$ cat src/rtl/vgm_ahb_master.sv
// AHB-Lite single-transfer master.
// A request handshake feeds a two-slot pipeline: an address-phase slot (aph)
// and a data-phase slot (dph). Each transfer retires with a one-cycle response
// pulse. A two-cycle ERROR response cancels the pending address phase, which is
// then re-presented once the error has retired.
module vgm_ahb_master #(
  parameter int ADDR_W = 32,
  parameter int DATA_W = 32
) (
  input  logic              HCLK,
  input  logic              HRESETn,
  // request side
  input  logic              req_valid,
  output logic              req_ready,
  input  logic [ADDR_W-1:0] req_addr,
  input  logic              req_write,
  input  logic [2:0]        req_size,
  input  logic [DATA_W-1:0] req_wdata,
  // response side
  output logic              rsp_valid,
  output logic [DATA_W-1:0] rsp_rdata,
  output logic              rsp_err,
  // AHB-Lite master outputs
  output logic [ADDR_W-1:0] HADDR,
  output logic [1:0]        HTRANS,
  output logic              HWRITE,
  output logic [2:0]        HSIZE,
  output logic [2:0]        HBURST,
  output logic [DATA_W-1:0] HWDATA,
  // AHB-Lite slave response
  input  logic [DATA_W-1:0] HRDATA,
  input  logic              HREADY,
  input  logic              HRESP
);

  typedef enum logic [1:0] {
    TR_IDLE   = 2'b00,
    TR_NONSEQ = 2'b10
  } htrans_e;

  // address-phase slot; its address/control registers drive the bus directly
  logic              r_aph_valid;
  logic [ADDR_W-1:0] r_aph_addr;
  logic              r_aph_write;
  logic [2:0]        r_aph_size;
  logic [DATA_W-1:0] r_aph_wdata;
  // data-phase slot; write data lives in r_hwdata
  logic              r_dph_valid;
  logic              r_dph_write;
  logic [DATA_W-1:0] r_hwdata;
  // set between the first and second ERROR cycles
  logic              r_err_hold;
  htrans_e           r_htrans;
  // response registers
  logic              r_rsp_valid;
  logic [DATA_W-1:0] r_rsp_rdata;
  logic              r_rsp_err;

  // next-state wires
  logic              w_accept;
  logic              w_advance;
  logic              w_err_first;
  logic              w_err_second;
  logic              w_retire;
  logic              w_aph_valid_n;
  logic              w_dph_valid_n;
  logic              w_dph_write_n;
  logic [DATA_W-1:0] w_hwdata_n;
  logic              w_err_hold_n;
  htrans_e           w_htrans_n;
  logic              w_rsp_err_n;
  logic [DATA_W-1:0] w_rsp_rdata_n;

  // No new request while an error is resolving or a stalled address phase is pending.
  assign req_ready = !r_err_hold && (!r_aph_valid || HREADY);
  assign w_accept  = req_valid && req_ready;

  assign HADDR     = r_aph_addr;
  assign HWRITE    = r_aph_write;
  assign HSIZE     = r_aph_size;
  assign HTRANS    = r_htrans;
  assign HBURST    = 3'b000;
  assign HWDATA    = r_hwdata;
  assign rsp_valid = r_rsp_valid;
  assign rsp_rdata = r_rsp_rdata;
  assign rsp_err   = r_rsp_err;

  // Pipeline movement, error tracking and response formation for the coming edge.
  always_comb begin
    w_advance     = HREADY && !r_err_hold;
    w_err_first   = r_dph_valid && !r_err_hold && !HREADY && HRESP;
    w_err_second  = r_err_hold && HREADY;
    // With dph empty, HREADY/HRESP cannot retire anything.
    w_retire      = r_dph_valid && HREADY;

    w_aph_valid_n = r_aph_valid;
    w_dph_valid_n = r_dph_valid;
    w_dph_write_n = r_dph_write;
    w_hwdata_n    = r_hwdata;
    w_err_hold_n  = r_err_hold;
    w_htrans_n    = TR_IDLE;
    w_rsp_err_n   = 1'b0;
    w_rsp_rdata_n = {DATA_W{1'b0}};

    if (w_accept) begin
      w_aph_valid_n = 1'b1;
    end else if (w_advance) begin
      w_aph_valid_n = 1'b0;
    end else begin
      w_aph_valid_n = r_aph_valid;
    end

    if (w_advance) begin
      w_dph_valid_n = r_aph_valid;
      w_dph_write_n = r_aph_write;
      if (r_aph_valid && r_aph_write) begin
        w_hwdata_n = r_aph_wdata;
      end else begin
        w_hwdata_n = r_hwdata;
      end
    end else if (w_err_second) begin
      // errored transfer leaves dph; the retained aph does not advance
      w_dph_valid_n = 1'b0;
    end else begin
      w_dph_valid_n = r_dph_valid;
    end

    if (w_err_first) begin
      w_err_hold_n = 1'b1;
    end else if (w_err_second) begin
      w_err_hold_n = 1'b0;
    end else begin
      w_err_hold_n = r_err_hold;
    end

    if (w_aph_valid_n && !w_err_hold_n) begin
      w_htrans_n = TR_NONSEQ;
    end else begin
      w_htrans_n = TR_IDLE;
    end

    if (w_retire) begin
      w_rsp_err_n = r_err_hold || HRESP;
      if (r_dph_write) begin
        w_rsp_rdata_n = {DATA_W{1'b0}};
      end else begin
        w_rsp_rdata_n = HRDATA;
      end
    end else begin
      w_rsp_err_n   = 1'b0;
      w_rsp_rdata_n = {DATA_W{1'b0}};
    end
  end

  // State and output registers; reset discards all in-flight transfers silently.
  always_ff @(posedge HCLK or negedge HRESETn) begin
    if (!HRESETn) begin
      r_aph_valid <= 1'b0;
      r_aph_addr  <= {ADDR_W{1'b0}};
      r_aph_write <= 1'b0;
      r_aph_size  <= 3'b000;
      r_aph_wdata <= {DATA_W{1'b0}};
      r_dph_valid <= 1'b0;
      r_dph_write <= 1'b0;
      r_hwdata    <= {DATA_W{1'b0}};
      r_err_hold  <= 1'b0;
      r_htrans    <= TR_IDLE;
      r_rsp_valid <= 1'b0;
      r_rsp_rdata <= {DATA_W{1'b0}};
      r_rsp_err   <= 1'b0;
    end else begin
      if (w_accept) begin
        r_aph_addr  <= req_addr;
        r_aph_write <= req_write;
        r_aph_size  <= req_size;
        r_aph_wdata <= req_wdata;
      end
      r_aph_valid <= w_aph_valid_n;
      r_dph_valid <= w_dph_valid_n;
      r_dph_write <= w_dph_write_n;
      r_hwdata    <= w_hwdata_n;
      r_err_hold  <= w_err_hold_n;
      r_htrans    <= w_htrans_n;
      r_rsp_valid <= w_retire;
      r_rsp_rdata <= w_rsp_rdata_n;
      r_rsp_err   <= w_rsp_err_n;
    end
  end

endmodule

$ cat config.mk
export PLATFORM = asap7
export DESIGN_NAME = vgm_ahb_master
export DESIGN_NICKNAME = d
export VERILOG_FILES = /design/src/rtl/vgm_ahb_master.sv
export SDC_FILE = /design/constraint.sdc
export NUM_CORES = 1
export LEC_CHECK = 0
export ABC_CLOCK_PERIOD_IN_PS = 985
export BUFFER_PORTS_ARGS = -buffer_cell BUFx2_ASAP7_75t_R
export CAP_MARGIN = 40
export CORE_MARGIN = 1
export CORE_UTILIZATION = 37
export CORNER = WC
export DETAILED_ROUTE_END_ITERATION = 7
export SLEW_MARGIN = 20
export SYNTH_ARGS = -nofsm -noshare
export SYNTH_HDL_FRONTEND = slang
export SYNTH_SLANG_ARGS = --single-unit
$ cat constraint.sdc
# times in ps, capacitances in fF
create_clock -name HCLK -period 985 [get_ports HCLK]
set_clock_uncertainty 10 [all_clocks]
set_input_delay 49.25 -clock HCLK [delete_from_list [all_inputs] [get_ports HCLK]]
set_output_delay 49.25 -clock HCLK [all_outputs]
set_load 2 [all_outputs]
$ cat asap7_excerpts/config.mk
# Some lines of asap7/config.mk
# A value set with ?= is a default, which the design's own settings replace.
export DONT_USE_CELLS          = *x1p*_ASAP7* *xp*_ASAP7*
export DONT_USE_CELLS          += SDF* ICG*
export PLACE_DENSITY ?= 0.60
export MIN_ROUTING_LAYER       ?= M2
export MIN_CLK_ROUTING_LAYER   ?= M4
export MAX_ROUTING_LAYER       ?= M7
$ cat asap7_excerpts/tech.lef
# Some lines of asap7/lef/asap7_tech_1x_201209.lef
LAYER M2
  TYPE ROUTING ;
  DIRECTION HORIZONTAL ;
  WIDTH 0.018 ;
  PITCH 0.045 0.036 ;
END M2
LAYER M3
  TYPE ROUTING ;
  DIRECTION VERTICAL ;
  PITCH 0.036 ;
  WIDTH 0.018 ;
END M3
LAYER M4
  TYPE ROUTING ;
  DIRECTION HORIZONTAL ;
  PITCH 0.048 ;
  WIDTH 0.024 ;
END M4
LAYER M5
  TYPE ROUTING ;
  DIRECTION VERTICAL ;
  PITCH 0.048 ;
  WIDTH 0.024 ;
END M5
LAYER M6
  TYPE ROUTING ;
  DIRECTION HORIZONTAL ;
  PITCH 0.064 ;
  WIDTH 0.032 ;
END M6
LAYER M7
  TYPE ROUTING ;
  DIRECTION VERTICAL ;
  PITCH 0.064 ;
  WIDTH 0.032 ;
  TYPE ROUTING ;
  DIRECTION VERTICAL ;
END M7
# Some lines of asap7/lef/asap7sc7p5t_28_R_1x_220121a.lef
SITE asap7sc7p5t
  CLASS CORE ;
  SIZE 0.054 BY 0.270 ;
END asap7sc7p5t
$ cat asap7_excerpts/setRC.tcl
# Some lines of asap7/setRC.tcl
# kohm/um and fF/um, for estimates until the routed wires are extracted.
set_layer_rc -layer M2 -resistance 4.62311E-02 -capacitance 1.84542E-01
set_layer_rc -layer M3 -resistance 3.63251E-02 -capacitance 1.53955E-01
set_layer_rc -layer M4 -resistance 2.03083E-02 -capacitance 1.89434E-01
set_layer_rc -layer M5 -resistance 1.93005E-02 -capacitance 1.71593E-01
set_layer_rc -layer M6 -resistance 1.18619E-02 -capacitance 1.76146E-01
set_layer_rc -layer M7 -resistance 1.25311E-02 -capacitance 1.47030E-01
set_wire_rc -signal -resistance 3.23151E-02 -capacitance 1.73323E-01
set_wire_rc -clock -resistance 5.13971E-02 -capacitance 1.44549E-01
$ cat asap7_excerpts/cells.lib
/* Parts of the Liberty data used for synthesis and timing (excerpt, values as in the source).
   Cells: for some kinds of gate, the type with the most instances after synthesis (run 1). Some
   cells of the worst setup path after layout (run 1) are included. Delay tables are given for some
   arcs of that path, cut to the rows and columns near its slews and loads. Where several tables fit
   an arc's edges, the slowest sets its delay; tables that set no delay on this path are left out.
   All files have the units and conditions of the first. Other cells, attributes and tables are
   omitted. */
/* asap7/lib/NLDM/asap7sc7p5t_AO_RVT_SS_nldm_211120.lib.gz */
library (asap7sc7p5t_AO_RVT_SS_nldm_211120) {
  delay_model : table_lookup;
  capacitive_load_unit (1,ff);
  leakage_power_unit : "1pW";
  time_unit : "1ps";
  voltage_unit : "1V";
  nom_temperature : 100;
  nom_voltage : 0.63;
  operating_conditions (PVT_0P63V_100C) {
    process : 1;
    temperature : 100;
    voltage : 0.63;
  }
  lu_table_template (delay_template_7x7_x1) {
    variable_1 : input_net_transition;
    variable_2 : total_output_net_capacitance;
  }
  cell (AO21x2_ASAP7_75t_R) {
    area : 0.10206;
    leakage_power () {
      value : 2239.41;
    }
    pin (Y) {
      direction : output;
      function : "(A1 * A2) + (B)";
      timing () {
        related_pin : "B";
        timing_sense : positive_unate;
        timing_type : combinational;
        when : "(!A1 * A2)";
        cell_fall (delay_template_7x7_x1) {
          index_1 ("40, 80, 160");
          index_2 ("1.44, 2.88");
          values ( \
            "47.041, 52.3515", \
            "55.139, 60.6641", \
            "67.0131, 72.8792" \
          );
        }
      }
    }
    pin (A1) {
      direction : input;
      capacitance : 0.514953;
      rise_capacitance : 0.514953;
      fall_capacitance : 0.508024;
    }
    pin (A2) {
      direction : input;
      capacitance : 0.529686;
      rise_capacitance : 0.529686;
      fall_capacitance : 0.529582;
    }
    pin (B) {
      direction : input;
      capacitance : 0.530288;
      rise_capacitance : 0.526534;
      fall_capacitance : 0.530288;
    }
  }
}
/* asap7/lib/NLDM/asap7sc7p5t_INVBUF_RVT_SS_nldm_220122.lib.gz */
library (asap7sc7p5t_INVBUF_RVT_SS_nldm_211120) {
  lu_table_template (delay_template_7x7_x1) {
    variable_1 : input_net_transition;
    variable_2 : total_output_net_capacitance;
  }
  cell (BUFx2_ASAP7_75t_R) {
    area : 0.0729;
    pin (Y) {
      direction : output;
      function : "A";
      timing () {
        related_pin : "A";
        timing_sense : positive_unate;
        timing_type : combinational;
        cell_fall (delay_template_7x7_x1) {
          index_1 ("10, 20, 40");
          index_2 ("1.44, 2.88");
          values ( \
            "29.3422, 33.9744", \
            "32.9584, 37.607", \
            "39.9892, 44.6455" \
          );
        }
      }
    }
    pin (A) {
      direction : input;
      capacitance : 0.5065;
      rise_capacitance : 0.5065;
      fall_capacitance : 0.506375;
    }
  }
  cell (BUFx5_ASAP7_75t_R) {
    area : 0.11664;
    pin (Y) {
      direction : output;
      function : "A";
      timing () {
        related_pin : "A";
        timing_sense : positive_unate;
        timing_type : combinational;
        cell_rise (delay_template_7x7_x1) {
          index_1 ("160, 320");
          index_2 ("46.08, 92.16");
          values ( \
            "129.812, 189.369", \
            "154.519, 213.86" \
          );
        }
      }
    }
    pin (A) {
      direction : input;
      capacitance : 0.587514;
      rise_capacitance : 0.58747;
      fall_capacitance : 0.587514;
    }
  }
  cell (INVx1_ASAP7_75t_R) {
    area : 0.04374;
    leakage_power () {
      value : 707.158;
    }
    pin (Y) {
      direction : output;
      function : "!A";
    }
    pin (A) {
      direction : input;
      capacitance : 0.578766;
      rise_capacitance : 0.578766;
      fall_capacitance : 0.578112;
    }
  }
}
/* asap7/lib/NLDM/asap7sc7p5t_OA_RVT_SS_nldm_211120.lib.gz */
library (asap7sc7p5t_OA_RVT_SS_nldm_211120) {
  lu_table_template (delay_template_7x7_x1) {
    variable_1 : input_net_transition;
    variable_2 : total_output_net_capacitance;
  }
  cell (OA211x2_ASAP7_75t_R) {
    area : 0.11664;
    pin (Y) {
      direction : output;
      function : "(A1 * B * C) + (A2 * B * C)";
      timing () {
        related_pin : "A2";
        timing_sense : positive_unate;
        timing_type : combinational;
        cell_rise (delay_template_7x7_x1) {
          index_1 ("80, 160, 320");
          index_2 ("23.04, 46.08, 92.16");
          values ( \
            "132.721, 206.547, 353.871", \
            "147.56, 221.516, 368.843", \
            "167.146, 241.379, 388.786" \
          );
        }
      }
    }
    pin (A1) {
      direction : input;
      capacitance : 0.452518;
      rise_capacitance : 0.450054;
      fall_capacitance : 0.452518;
    }
    pin (A2) {
      direction : input;
      capacitance : 0.481403;
      rise_capacitance : 0.481403;
      fall_capacitance : 0.480953;
    }
    pin (B) {
      direction : input;
      capacitance : 0.364942;
      rise_capacitance : 0.364942;
      fall_capacitance : 0.359935;
    }
    pin (C) {
      direction : input;
      capacitance : 0.375156;
      rise_capacitance : 0.375156;
      fall_capacitance : 0.368269;
    }
  }
}
/* asap7/lib/NLDM/asap7sc7p5t_SEQ_RVT_SS_nldm_220123.lib */
library (asap7sc7p5t_SEQ_RVT_SS_nldm_220123) {
  lu_table_template (delay_template_7x7) {
    variable_1 : input_net_transition;
    variable_2 : total_output_net_capacitance;
  }
  cell (DFFASRHQNx1_ASAP7_75t_R) {
    area : 0.37908;
    leakage_power () {
      value : 4004.39;
    }
    pin (QN) {
      direction : output;
      function : "IQN";
      timing () {
        related_pin : "CLK";
        timing_sense : non_unate;
        timing_type : rising_edge;
        cell_rise (delay_template_7x7) {
          index_1 ("20, 40");
          index_2 ("2.88, 5.76");
          values ( \
            "102.605, 124.919", \
            "109.524, 131.846" \
          );
        }
      }
    }
    pin (CLK) {
      direction : input;
      capacitance : 0.433982;
      rise_capacitance : 0.433982;
      fall_capacitance : 0.433396;
    }
    pin (D) {
      direction : input;
      capacitance : 0.527811;
      rise_capacitance : 0.527811;
      fall_capacitance : 0.521693;
    }
    pin (RESETN) {
      direction : input;
      capacitance : 0.704025;
      rise_capacitance : 0.704025;
      fall_capacitance : 0.701066;
    }
    pin (SETN) {
      direction : input;
      capacitance : 1.02641;
      rise_capacitance : 1.02641;
      fall_capacitance : 1.0259;
    }
    ff (IQN,IQNN) {
      clear : "!SETN";
      clocked_on : "CLK";
      next_state : "!D";
      preset : "!RESETN";
    }
  }
}
/* asap7/lib/NLDM/asap7sc7p5t_SIMPLE_RVT_SS_nldm_211120.lib.gz */
library (asap7sc7p5t_SIMPLE_RVT_SS_nldm_211120) {
  lu_table_template (delay_template_7x7_x1) {
    variable_1 : input_net_transition;
    variable_2 : total_output_net_capacitance;
  }
  cell (AND2x2_ASAP7_75t_R) {
    area : 0.08748;
    leakage_power () {
      value : 2258.46;
    }
    pin (Y) {
      direction : output;
      function : "(A * B)";
    }
    pin (A) {
      direction : input;
      capacitance : 0.447496;
      rise_capacitance : 0.447496;
      fall_capacitance : 0.437154;
    }
    pin (B) {
      direction : input;
      capacitance : 0.490388;
      rise_capacitance : 0.489888;
      fall_capacitance : 0.490388;
    }
  }
  cell (NOR2x1_ASAP7_75t_R) {
    area : 0.08748;
    leakage_power () {
      value : 1352.53;
    }
    pin (Y) {
      direction : output;
      function : "(!A * !B)";
      timing () {
        related_pin : "B";
        timing_sense : negative_unate;
        timing_type : combinational;
        cell_fall (delay_template_7x7_x1) {
          index_1 ("80, 160, 320");
          index_2 ("0.72, 1.44");
          values ( \
            "27.8939, 35.2207", \
            "38.4387, 48.4326", \
            "53.7454, 67.3051" \
          );
        }
      }
    }
    pin (A) {
      direction : input;
      capacitance : 0.940205;
      rise_capacitance : 0.913092;
      fall_capacitance : 0.940205;
    }
    pin (B) {
      direction : input;
      capacitance : 0.955654;
      rise_capacitance : 0.955654;
      fall_capacitance : 0.953931;
    }
  }
}
Use of the excerpt's cells after synthesis (run 1)
{"lib_cell": "DFFASRHQNx1", "count": 139, "total_area_um2": 52.692}
{"lib_cell": "INVx1", "count": 109, "total_area_um2": 4.768}
{"lib_cell": "NOR2x1", "count": 70, "total_area_um2": 6.124}
{"lib_cell": "AO21x2", "count": 40, "total_area_um2": 4.082}
{"lib_cell": "AND2x2", "count": 35, "total_area_um2": 3.062}
{"lib_cell": "BUFx2", "count": 16, "total_area_um2": 1.166}
{"lib_cell": "OA211x2", "count": 1, "total_area_um2": 0.117}
{"lib_cell": "types not in the excerpt (13)", "count": 123, "total_area_um2": 12.874}
{"lib_cell": "all cells", "count": 533, "total_area_um2": 84.885}

Cell delays on the worst setup path of the routed design (run 1)
With extracted wires. A load is pins plus wire; the timer also models wire resistance, so a delay can differ from the table's value at that load.
{"block": "layout_launch", "kind": "register -> register", "launch_clock_arrival_ps": 121.7}
{"lib_cell": "DFFASRHQNx1", "pins": "CLK -> QN", "edge_in_out": "rise -> rise", "wire_delay_in_ps": 0.0, "in_slew_ps": 22.5, "load_fF": 4.06, "cell_delay_ps": 112.4}
{"lib_cell": "OA211x2", "pins": "A2 -> Y", "edge_in_out": "rise -> rise", "wire_delay_in_ps": 0.3, "in_slew_ps": 80.3, "load_fF": 25.57, "cell_delay_ps": 136.2}
{"lib_cell": "BUFx5", "pins": "A -> Y", "edge_in_out": "rise -> rise", "wire_delay_in_ps": 3.1, "in_slew_ps": 203.4, "load_fF": 67.27, "cell_delay_ps": 151.1}
{"lib_cell": "NOR2x1", "pins": "B -> Y", "edge_in_out": "rise -> fall", "wire_delay_in_ps": 28.6, "in_slew_ps": 236.2, "load_fF": 0.69, "cell_delay_ps": 45.3}
{"lib_cell": "AO21x2", "pins": "B -> Y", "edge_in_out": "fall -> fall", "wire_delay_in_ps": 0.1, "in_slew_ps": 48.5, "load_fF": 0.54, "cell_delay_ps": 45.4}
{"lib_cell": "BUFx2", "pins": "A -> Y", "edge_in_out": "fall -> fall", "wire_delay_in_ps": 0.0, "in_slew_ps": 19.7, "load_fF": 0.64, "cell_delay_ps": 30.2}
{"block": "layout_path_end", "t_arrival_ps": 674.5, "required_ps": 1087.7, "slack_ps": 413.2}

==> results of run 1 <==
==> how the worst max path moves through the flow <==
stage	startpoint	endpoint	slack, ps	cells after the start
floorplan	r_err_hold	HADDR[29]	642	5
global placement	r_err_hold	HWDATA[6]	448	4
detailed placement	r_err_hold	HWDATA[21]	443	4
CTS	r_aph_valid	HADDR[23]	429	5
global route	r_aph_valid	HADDR[6]	400	5
finish	r_aph_valid	HADDR[30]	413	5
==> metrics by stage <==
stage / worst slack (ps) / hold slack (ps) / utilization
floorplan: 642 / 11.0 / -
global placement: 448 / 73.9 / 0.474
detailed placement: 443 / 74.1 / 0.474
CTS: 429 / -52.7 / 0.563
global route: 400 / -0.237 / 0.601
finish: 413 / 4.91 / 0.601
==> layer usage <==
layer | share of wire | global-route usage | wire, µm | vias up
M5 | 0.048 | 0.0319 | 93 | 2
M2 | 0.38 | 0.175 | 734 | 3652
M3 | 0.46 | 0.148 | 901 | 444
M1 | - | - | - | 2774
M4 | 0.11 | 0.0365 | 209 | 107
M6 | 0 | 0 | 0 | 0
M7 | 0 | 0 | 0 | -
==> layout make-up <==
class	count	area, µm²	share of cell area
flip-flops and latches	139	52.7	0.391
well taps	110	3.21	0.0238
clock buffers	22	4.36	0.0323
multi-input cells	251	23.7	0.176
clock inverters	10	1.14	0.00843
inverters	109	4.77	0.0354
repair buffers	523	38.8	0.287
tie cells	143	6.25	0.0464
==> critical path, delay by kind of cell (launching register included) <==
kind            cells  cell delay, ps
compound gates      2             182
simple gates        1              45
flops               1             112
buf+inv             2             181
==> synthesized netlist by cell type <==
cell type,n
NAND2x1,2
AOI21x1,33
DFFASRHQNx1,139
OA21x2,3
AO221x1,1
BUFx12f,5
AND3x1,35
BUFx6f,2
AND2x2,35
TIELOx1,1
AO21x1,30
TIEHIx1,1
AO21x2,40
OA211x2,1
OAI22x1,1
INVx1,109
BUFx3,6
BUFx4f,3
NOR2x1,70
BUFx2,16
==> flip-flops by register name, indices dropped and copies added (netlist names) <==
name,count
r_aph_wdata,32
rsp_err,1
HADDR,32
r_dph_write,1
HWRITE,1
HSIZE,3
r_aph_valid,1
HTRANS,1
r_dph_valid,1
rsp_rdata,32
r_err_hold,1
HWDATA,32
rsp_valid,1
==> placed cells by master (no fill, tap or decap) <==
cell,count
INVx1,109
BUFx2,518
BUFx4,1
BUFx16f,2
TIEHIx1,139
NAND2x1,2
AO221x1,1
AO21x2,40
BUFx6f,1
BUFx3,1
BUFx10,20
DFFASRHQNx1,139
NOR2x1,70
AND3x1,35
BUFx8,1
AND2x2,35
TIELOx1,4
INVx3,3
AOI21x1,33
INVx4,2
CKINVDCx5p33,1
INVx6,1
AO21x1,30
OA21x2,3
INVx5,3
OA211x2,1
BUFx5,1
OAI22x1,1
==> repair_timing <==
item / in CTS / in global routing
hold buffers: 201 / 106
hold endpoints to repair: 196 / 129
setup endpoints to repair: 0 / 0
==> cells by family after synthesis <==
| group | Yosys count |
|---|---|
| AOI/OAI and AO/OA | 109 |
| buffers and inverters | 141 |
| DFF | 139 |
| other | 2 |
| and+or+nand+nor | 142 |
==> power groups by stage <==
| stage | sequential, mW | combinational [mW] | clock, mW |
|---|---|---|---|
| floorplan | 0.177 | 0.0803 | 0 |
| global placement | 0.180 | 0.118 | 0 |
| detailed placement | 0.180 | 0.119 | 0 |
| CTS | 0.178 | 0.135 | 0.133 |
| global route | 0.181 | 0.154 | 0.136 |
| finish | 0.178 | 0.145 | 0.130 |
==> impl_metrics.toml, run 1 <==
[timing]
period_share = 0.581
setup_viol = 0
setup_tns_ps = 0
tightest_slew_ps = 237
report.final.slew_viol_count = 0
hold_violations = 0
slew_headroom = 0.259
fmax_ghz = 1.75
rsz0062_at_grt = "no"
fin_crit_ps = 572

[global_route]
grt_usage = 0.0789
grt_max_degree = 92
grt_pass1_wl_um = 3040
grt_pass1_vias = 6337
gr-total-overflow = 0

[pwr]
p_per_area_mw_per_mm2 = 3360
switchingPower_uw = 144
clkPwrFrac = 0.287
comb_power_share = 0.319
power.leakage_nw = 1380
p_int_uw = 307
ir_drop_v = 0.00138
switching_share = 0.319
sequentialPowerShare = 0.393
finalPower_uw = 453

[route]
wirelength_um = 1940
via_count = 6979
antenna_left = 0
firstDrtPassIters = 3
first_iter_violations = 138
viasPerCell = 5.34
avgRoutedWirePerCell_um = 1.48
remaining_drc_errors = 0

[setup_path]
r2r_end = "HADDR[30]"
end_kind = "register"
worstPathArrival_ps = 675
r2r_cells = 5
reg2reg_slack_ps = 413
cp_slowest_stage_delay_ps = 151
worstPathCellList = "OA211x2, BUFx5, NOR2x1, AO21x2, BUFx2"
crit_path_top_delay_cell = "BUFx5"
cp.required_ps = 1088
r2r-start = "r_aph_valid"
crit_path_start_kind = "register"
path_class = "reg2reg"
crit_fanout = 79

[layout]
diodes = 0
syn_to_final_growth_pct = 58.9
stdcell_count = 1307
fin_area_um2 = 135
nets = 1289
drive_gt1_frac = 0.530
fill_cells = 1210

[status]
status = "completed"

[clocking]
cts_made_buffers = 17
cts.clk_slew.worst_paths_ps = 23
clk_latency_ps = 122
cts_tree = "built"
h-tree-depth = 4
clock-root-buffer = "BUFx4"
clockBufferDepth = 2
cts-resized-gates = 0
clock-sinks = 139
cts_setup_buffers = 0

[yosys]
synth_cell_types = 20
synth_area_leader_cell = "DFFASRHQNx1"
synth_fa_ha_area_frac = 0
synth-xor-area-share = 0
synth_warnings = 1
syn_inst = 533
synth.avg_cell_area_um2 = 0.159
synth_comb_area_leader = "simple AND/OR/NAND/NOR gates"
ys_seq_elements = 139
yosysTopAreaCellShare = 0.621
synth_compound_area_frac = 0.133
ys_seq_area_frac = 0.621
yosys.area_share.simple = 0.146
synth_area_leaders = "DFFASRHQNx1, NOR2x1, INVx1"
syn-cell-area_um2 = 84.9

[min_path]
holdCritPathClass = "in2reg"
holdPathStages = 4
min_to = "HADDR[16]"
min-delay-start = "req_addr[16]"

[floorplanning]
die_y_um = 17.1
core_area_um2 = 225
row_count = 55
die-area_um2 = 294
fp.dieW_um = 17.1
start_util = 0.378
io-pin-count = 213

[placement]
gp_congestion = 0.530
dpl.cell_count = 966
io_buffers = 208
hpwl_um = 1260
place_area_um2 = 106

[run]
maxCapViolCount = 0
(Power assumes the default switching activity.)
==> run 2, diff against run 1 <==
--- a/config.mk
+++ b/config.mk
@@ -5,7 +5,8 @@
 export SDC_FILE = /design/constraint.sdc
 export NUM_CORES = 1
 export LEC_CHECK = 0
-export ABC_CLOCK_PERIOD_IN_PS = 985
+export ABC_AREA = 1
+export ABC_CLOCK_PERIOD_IN_PS = 595
 export BUFFER_PORTS_ARGS = -buffer_cell BUFx2_ASAP7_75t_R
 export CAP_MARGIN = 40
 export CORE_MARGIN = 1
==> constraint.sdc (replaced) <==
# times in ps, capacitances in fF
create_clock -name HCLK -period 595 [get_ports HCLK]
set_clock_uncertainty 10 [all_clocks]
set_input_delay 29.75 -clock HCLK [delete_from_list [all_inputs] [get_ports HCLK]]
set_output_delay 29.75 -clock HCLK [all_outputs]
set_load 2 [all_outputs]
==> run 2 against run 1 <==
- cell area grew 15%
- via count is 21% higher
- die area rose by 13%
- combinational power up 140%
- synthesized area rose by 15%
- non-clock buffer count increased by 109
- clock power grew 58%
- core utilization grew 0.15 points
- first-iteration DRC count is 28% lower
- cell count up 19%
==> impl_metrics.toml, run 2 <==
[floorplanning]
row_count = 59
io-pin-count = 213
start_util = 0.378
die_y_um = 18.2
die-area_um2 = 333
fp.dieW_um = 18.2
core_area_um2 = 258

[timing]
tightest_slew_ps = 246
report.final.slew_viol_count = 0
setup_tns_ps = 0
fin_crit_ps = 462
period_share = 0.776
setup_viol = 0
hold_violations = 0
rsz0062_at_grt = "no"
slew_headroom = 0.230
fmax_ghz = 2.17

[global_route]
globalRoutem3Util = 0.168
grt_pass1_wl_um = 3600
grt_max_degree = 80
use_m2 = 0.177
top_usage_layer = "M2"
grt_usage = 0.0826
m4_usage = 0.0312
grt_pass1_vias = 7390
gr-total-overflow = 0

[setup_path]
crit_path_start_kind = "register"
path_class = "reg2out"
crit_fanout = 34
cp.required_ps = 555
end_kind = "output port"
r2r_end = "HSIZE[0]"
r2r_cells = 6
reg2reg_slack_ps = 137
worstPathArrival_ps = 422
r2r-start = "r_err_hold"

[run]
maxCapViolCount = 0

[clocking]
cts_made_buffers = 17
h-tree-depth = 4
clk_latency_ps = 125
cts.clk_slew.worst_paths_ps = 24
clockBufferDepth = 2
clock-root-buffer = "BUFx4"
cts_tree = "built"
cts_setup_buffers = 0
clock-sinks = 139
cts-resized-gates = 0

[yosys]
synth_warnings = 1
async_flop_share = 1.00
synth_area_leaders = "DFFASRHQNx1, OAI21x1, INVx1"
ys_top_cells_by_count = "INVx1, OAI21x1, DFFASRHQNx1"
yosysTopAreaCellShare = 0.540
synth_cell_types = 17
synthFlopType = "DFFASRHQNx1"
ys_seq_area_frac = 0.540
ys_seq_elements = 139
synth_area_leader_cell = "DFFASRHQNx1"
syn-cell-area_um2 = 97.6
synth.most_common_cell = "INVx1"
synth.avg_cell_area_um2 = 0.144
syn_inst = 678

[pwr]
power.leakage_nw = 1500
ir_drop_v = 0.00259
p_per_area_mw_per_mm2 = 5280
finalPower_uw = 821

[route]
wl_m2_um = 852
first_iter_violations = 99
remaining_drc_errors = 0
avgRoutedWirePerCell_um = 1.54
wl_m3_um = 1220
wirelength_um = 2390
antenna_left = 0
viasPerCell = 5.45
via_count = 8466
wl_m4_um = 211
firstDrtPassIters = 3

[layout]
drive_gt1_frac = 0.467
fill_cells = 1319
mostFrequentLayoutCells = "BUFx2, INVx1, OAI21x1"
diodes = 0
syn_to_final_growth_pct = 59.2
nets = 1528
final_common_cell = "BUFx2"

[placement]
hpwl_um = 1430
gp_congestion = 0.526
io_buffers = 208

[status]
status = "completed"

[min_path]
holdCritPathClass = "in2async"
-- run 2: cell types whose count changed after synthesis, sizes merged, moves of 2 or more --
cell | previous run | this run
NOR2 | 70 | 5
OA21 | 3 | 1
AOI21 | 33 | 1
AND3 | 35 | 32
NAND3 | 0 | 33
AO21 | 70 | 2
AND2 | 35 | 1
INV | 109 | 210
OAI21 | 0 | 170
NAND2 | 2 | 35
BUF | 32 | 47
-- run 2: worst max path at each step --
stage	startpoint	end	slack, ps	cells past startpoint
after floorplan	HWRITE	HWDATA[22]	241	5
after global placement	r_err_hold	HWDATA[26]	173	4
after detailed placement	r_err_hold	HWDATA[15]	168	4
after CTS	HWRITE	HWRITE	126	2
after global routing	HWRITE	HWRITE	115	2
final	HWRITE	HWRITE	133	2
-- run 2: critical path, cell delays in order, from the launching register on --
cell and delay [ps]:
DFFASRHQNx1 106, INVx3 116, BUFx2 73
-- run 2: final cells by class --
class                      count  area [µm²]  share of cell area
clock buffer                  18        3.57              0.0230
clock inverter                14        1.60              0.0103
inverter                     210        9.27              0.0597
multi-input combinational    280        32.0               0.206
sequential                   139        52.7               0.339
tap                          118        3.44              0.0221
tie                          143        6.25              0.0403
timing repair buffer         632        46.6               0.300
-- run 2: routing by layer --
metal  vias up  share of wire
M1        3372              -
M2        4496           0.36
M3         482           0.51
M4         116          0.088
M5           0          0.044
M6           0              0
M7           -              0
-- run 2: cell families (layout without fill, tap and decap cells) --
kind of cell           Yosys count  count (layout)  synth area share
other                            2             143          0.000896
AO/OA/AOI/OAI                  174             174             0.207
flip-flops                     139             139             0.540
buffers and inverters          257             874             0.132
AND/OR/NAND/NOR                106             106             0.120
-- run 2: timing repair --
action / in CTS / in global routing
hold buffers: 232 / 180
endpoints found under the hold margin: 186 / 151
setup endpoints to repair: 0 / 0
-- run 2: report_power, final --
part	switching, mW	internal (mW)
Sequential	0.0158	0.254
Clock	0.0965	0.109
Combinational	0.201	0.143
-- run 2: stage by stage --
stage / area (µm²) / setup slack, ps / std cells / hold WS (ps) / util
2_1_floorplan: 104 / 241 / 819 / -8.50 / -
3_3_place_gp: 120 / 173 / 1110 / 48.6 / 0.465
3_5_place_dp: 120 / 168 / 1110 / 49.0 / 0.465
4_1_cts: 142 / 126 / 1374 / -82.1 / 0.551
5_1_grt: 155 / 115 / 1554 / 2.33 / 0.602
6_report: 155 / 133 / 1554 / 0.374 / 0.602
==> run 3, diff against run 2 <==
--- a/config.mk
+++ b/config.mk
@@ -6,7 +6,7 @@
 export NUM_CORES = 1
 export LEC_CHECK = 0
 export ABC_AREA = 1
-export ABC_CLOCK_PERIOD_IN_PS = 595
+export ABC_CLOCK_PERIOD_IN_PS = 400
 export BUFFER_PORTS_ARGS = -buffer_cell BUFx2_ASAP7_75t_R
 export CAP_MARGIN = 40
 export CORE_MARGIN = 1
==> constraint.sdc (replaced) <==
# times in ps, capacitances in fF
create_clock -name HCLK -period 400 [get_ports HCLK]
set_clock_uncertainty 10 [all_clocks]
set_input_delay 20 -clock HCLK [delete_from_list [all_inputs] [get_ports HCLK]]
set_output_delay 20 -clock HCLK [all_outputs]
set_load 2 [all_outputs]
==> run 3 against run 2 <==
- largest power group unchanged
- total power up 49%
- combinational power up 48%
- die area unchanged
- worst hold slack better by 2.5 ps
- non-clock buffer count up 15
- sequential power up 49%
- largest cell class unchanged
- wire length up 1.2%
==> impl_metrics.toml, run 3 (synthesized netlist as in run 2, its figures left out) <==
[clocking]
clock-root-buffer = "BUFx4"
clock-sinks = 139
cts.clk_slew.worst_paths_ps = 26
clockBufferDepth = 2
h-tree-depth = 4
clk_latency_ps = 122
cts_made_buffers = 17
cts_tree = "built"

[pwr]
finalPower_mw = 1.22
ir_drop_v = 0.00319
p_int_uw = 751
switchingPower_uw = 466
clkPwrFrac = 0.251
comb_power_share = 0.419
power.leakage_nw = 1520
p_per_area_mw_per_mm2 = 7740
switching_share = 0.383
sequentialPowerShare = 0.329

[placement]
place_area_um2 = 121
dpl.cell_count = 1120
gp_congestion = 0.528
hpwl_um = 1470
io_buffers = 208
dp_slack_ps = 31.0

[route]
avgRoutedWirePerCell_um = 1.54
wirelength_um = 2420
antenna_left = 0
viasPerCell = 5.46
via_count = 8561
remaining_drc_errors = 0
first_iter_violations = 92
firstDrtPassIters = 4

[layout]
final_common_cell = "BUFx2"
syn_to_final_growth_pct = 61.4
drive_gt1_frac = 0.472
fill_cells = 1344
multi_input_area_um2 = 32.0
mostFrequentLayoutCells = "BUFx2, INVx1, OAI21x1"
nets = 1543
diodes = 0
stdcell_count = 1569
regArea_um2 = 52.7
fin_area_um2 = 157

[floorplanning]
row_count = 59
core_area_um2 = 258
fp.dieW_um = 18.2
die_y_um = 18.2
die-area_um2 = 333
start_util = 0.378
io-pin-count = 213

[timing]
fin_crit_ps = 398
report.final.slew_viol_count = 0
fmax_ghz = 2.51
period_share = 0.996
hold_violations = 0
slew_headroom = 0.323
timing.final.ws_setup_ps = 1.66
fin_hold_ws_ps = 2.92
tightest_slew_ps = 217
setup_viol = 0

[global_route]
grt_max_degree = 56
grt_usage = 0.0838
grt_pass1_vias = 7667
gr-total-overflow = 0
grt_pass1_wl_um = 3670

[setup_path]
end_kind = "register"
critical_path.top_delay_family = "flip-flops"
path_class = "reg2reg"
path_buf_inv = 2
cp_slowest_stage_delay_ps = 118
crit_path_start_kind = "register"
crit_path_top_delay_cell = "DFFASRHQNx1"
cp.required_ps = 481
crit_fanout = 52
crit_path_frequent_cell = "OAI21x1"
worstPathArrival_ps = 479
worstPathCellList = "OAI21x1, BUFx8, OAI21x1, OAI21x1, BUFx2"

[status]
status = "completed"

[run]
maxCapViolCount = 0

[min_path]
holdCritPathClass = "in2reg"
## run 3: cell types whose count changed in the layout (fill, tap and decap cells not counted), sizes merged
| cell | before | now |
|---|---|---|
| BUF | 650 | 665 |
| CKINVDC | 1 | 3 |
| INV | 223 | 221 |
## run 3: routing by layer
layer / wire length (µm) / track usage / up-vias
M4: 222 / 0.0300 / 113
M7: 0 / 0 / -
M5: 94 / 0.0297 / 0
M2: 870 / 0.181 / 4549
M6: 0 / 0 / 0
M3: 1230 / 0.170 / 497
M1: - / - / 3402
## run 3: what timing repair did
action,4_1_cts,5_1_grt
hold buffers,231,184
endpoints found under the hold margin,224,89
setup buffers,1,1
setup endpoints to repair,1,20
## run 3: final timing paths
check | from | endpoint | slack [ps] | cells past startpoint
max | r_err_hold | HADDR[24] | 2 | 5
min | req_valid | HADDR[16] | 3 | 5
max reg2reg | r_err_hold | HADDR[24] | 2 | 5
min reg2reg | HADDR[7] | HADDR[7] | 84 | 3
max in group asynchronous | HRESETn | rsp_rdata[30] | 265 | 6
min in group asynchronous | HRESETn | r_aph_wdata[2] | 28 | 6
## run 3: final cells by class
| class | count | share of cell area |
|---|---|---|
| Sequential cell | 139 | 0.335 |
| Timing Repair Buffer | 647 | 0.307 |
| Multi-Input combinational cell | 280 | 0.203 |
| Inverter | 210 | 0.0590 |
| Tie cell | 143 | 0.0397 |
| Clock buffer | 18 | 0.0225 |
| Tap cell | 118 | 0.0219 |
| Clock inverter | 14 | 0.0127 |
## run 3: power groups by stage
stage | combinational [mW] | sequential (mW) | clock, mW
finish | 0.511 | 0.402 | 0.306
floorplan | 0.314 | 0.405 | 0
global route | 0.544 | 0.405 | 0.321
global placement | 0.431 | 0.407 | 0
detailed placement | 0.432 | 0.408 | 0
CTS | 0.474 | 0.402 | 0.311
## run 3: stage by stage
step,setup TNS [ps],util
after floorplan,0,-
final,0,0.610
after detailed placement,0,0.470
after global placement,0,0.470
after global routing,-37.8,0.610
after CTS,0,0.558
## run 3: worst register-to-register path: stages, from the launching register on
cell and delay, ps:
DFFASRHQNx1 118, OAI21x1 37, BUFx8 79, OAI21x1 73, OAI21x1 19, BUFx2 32
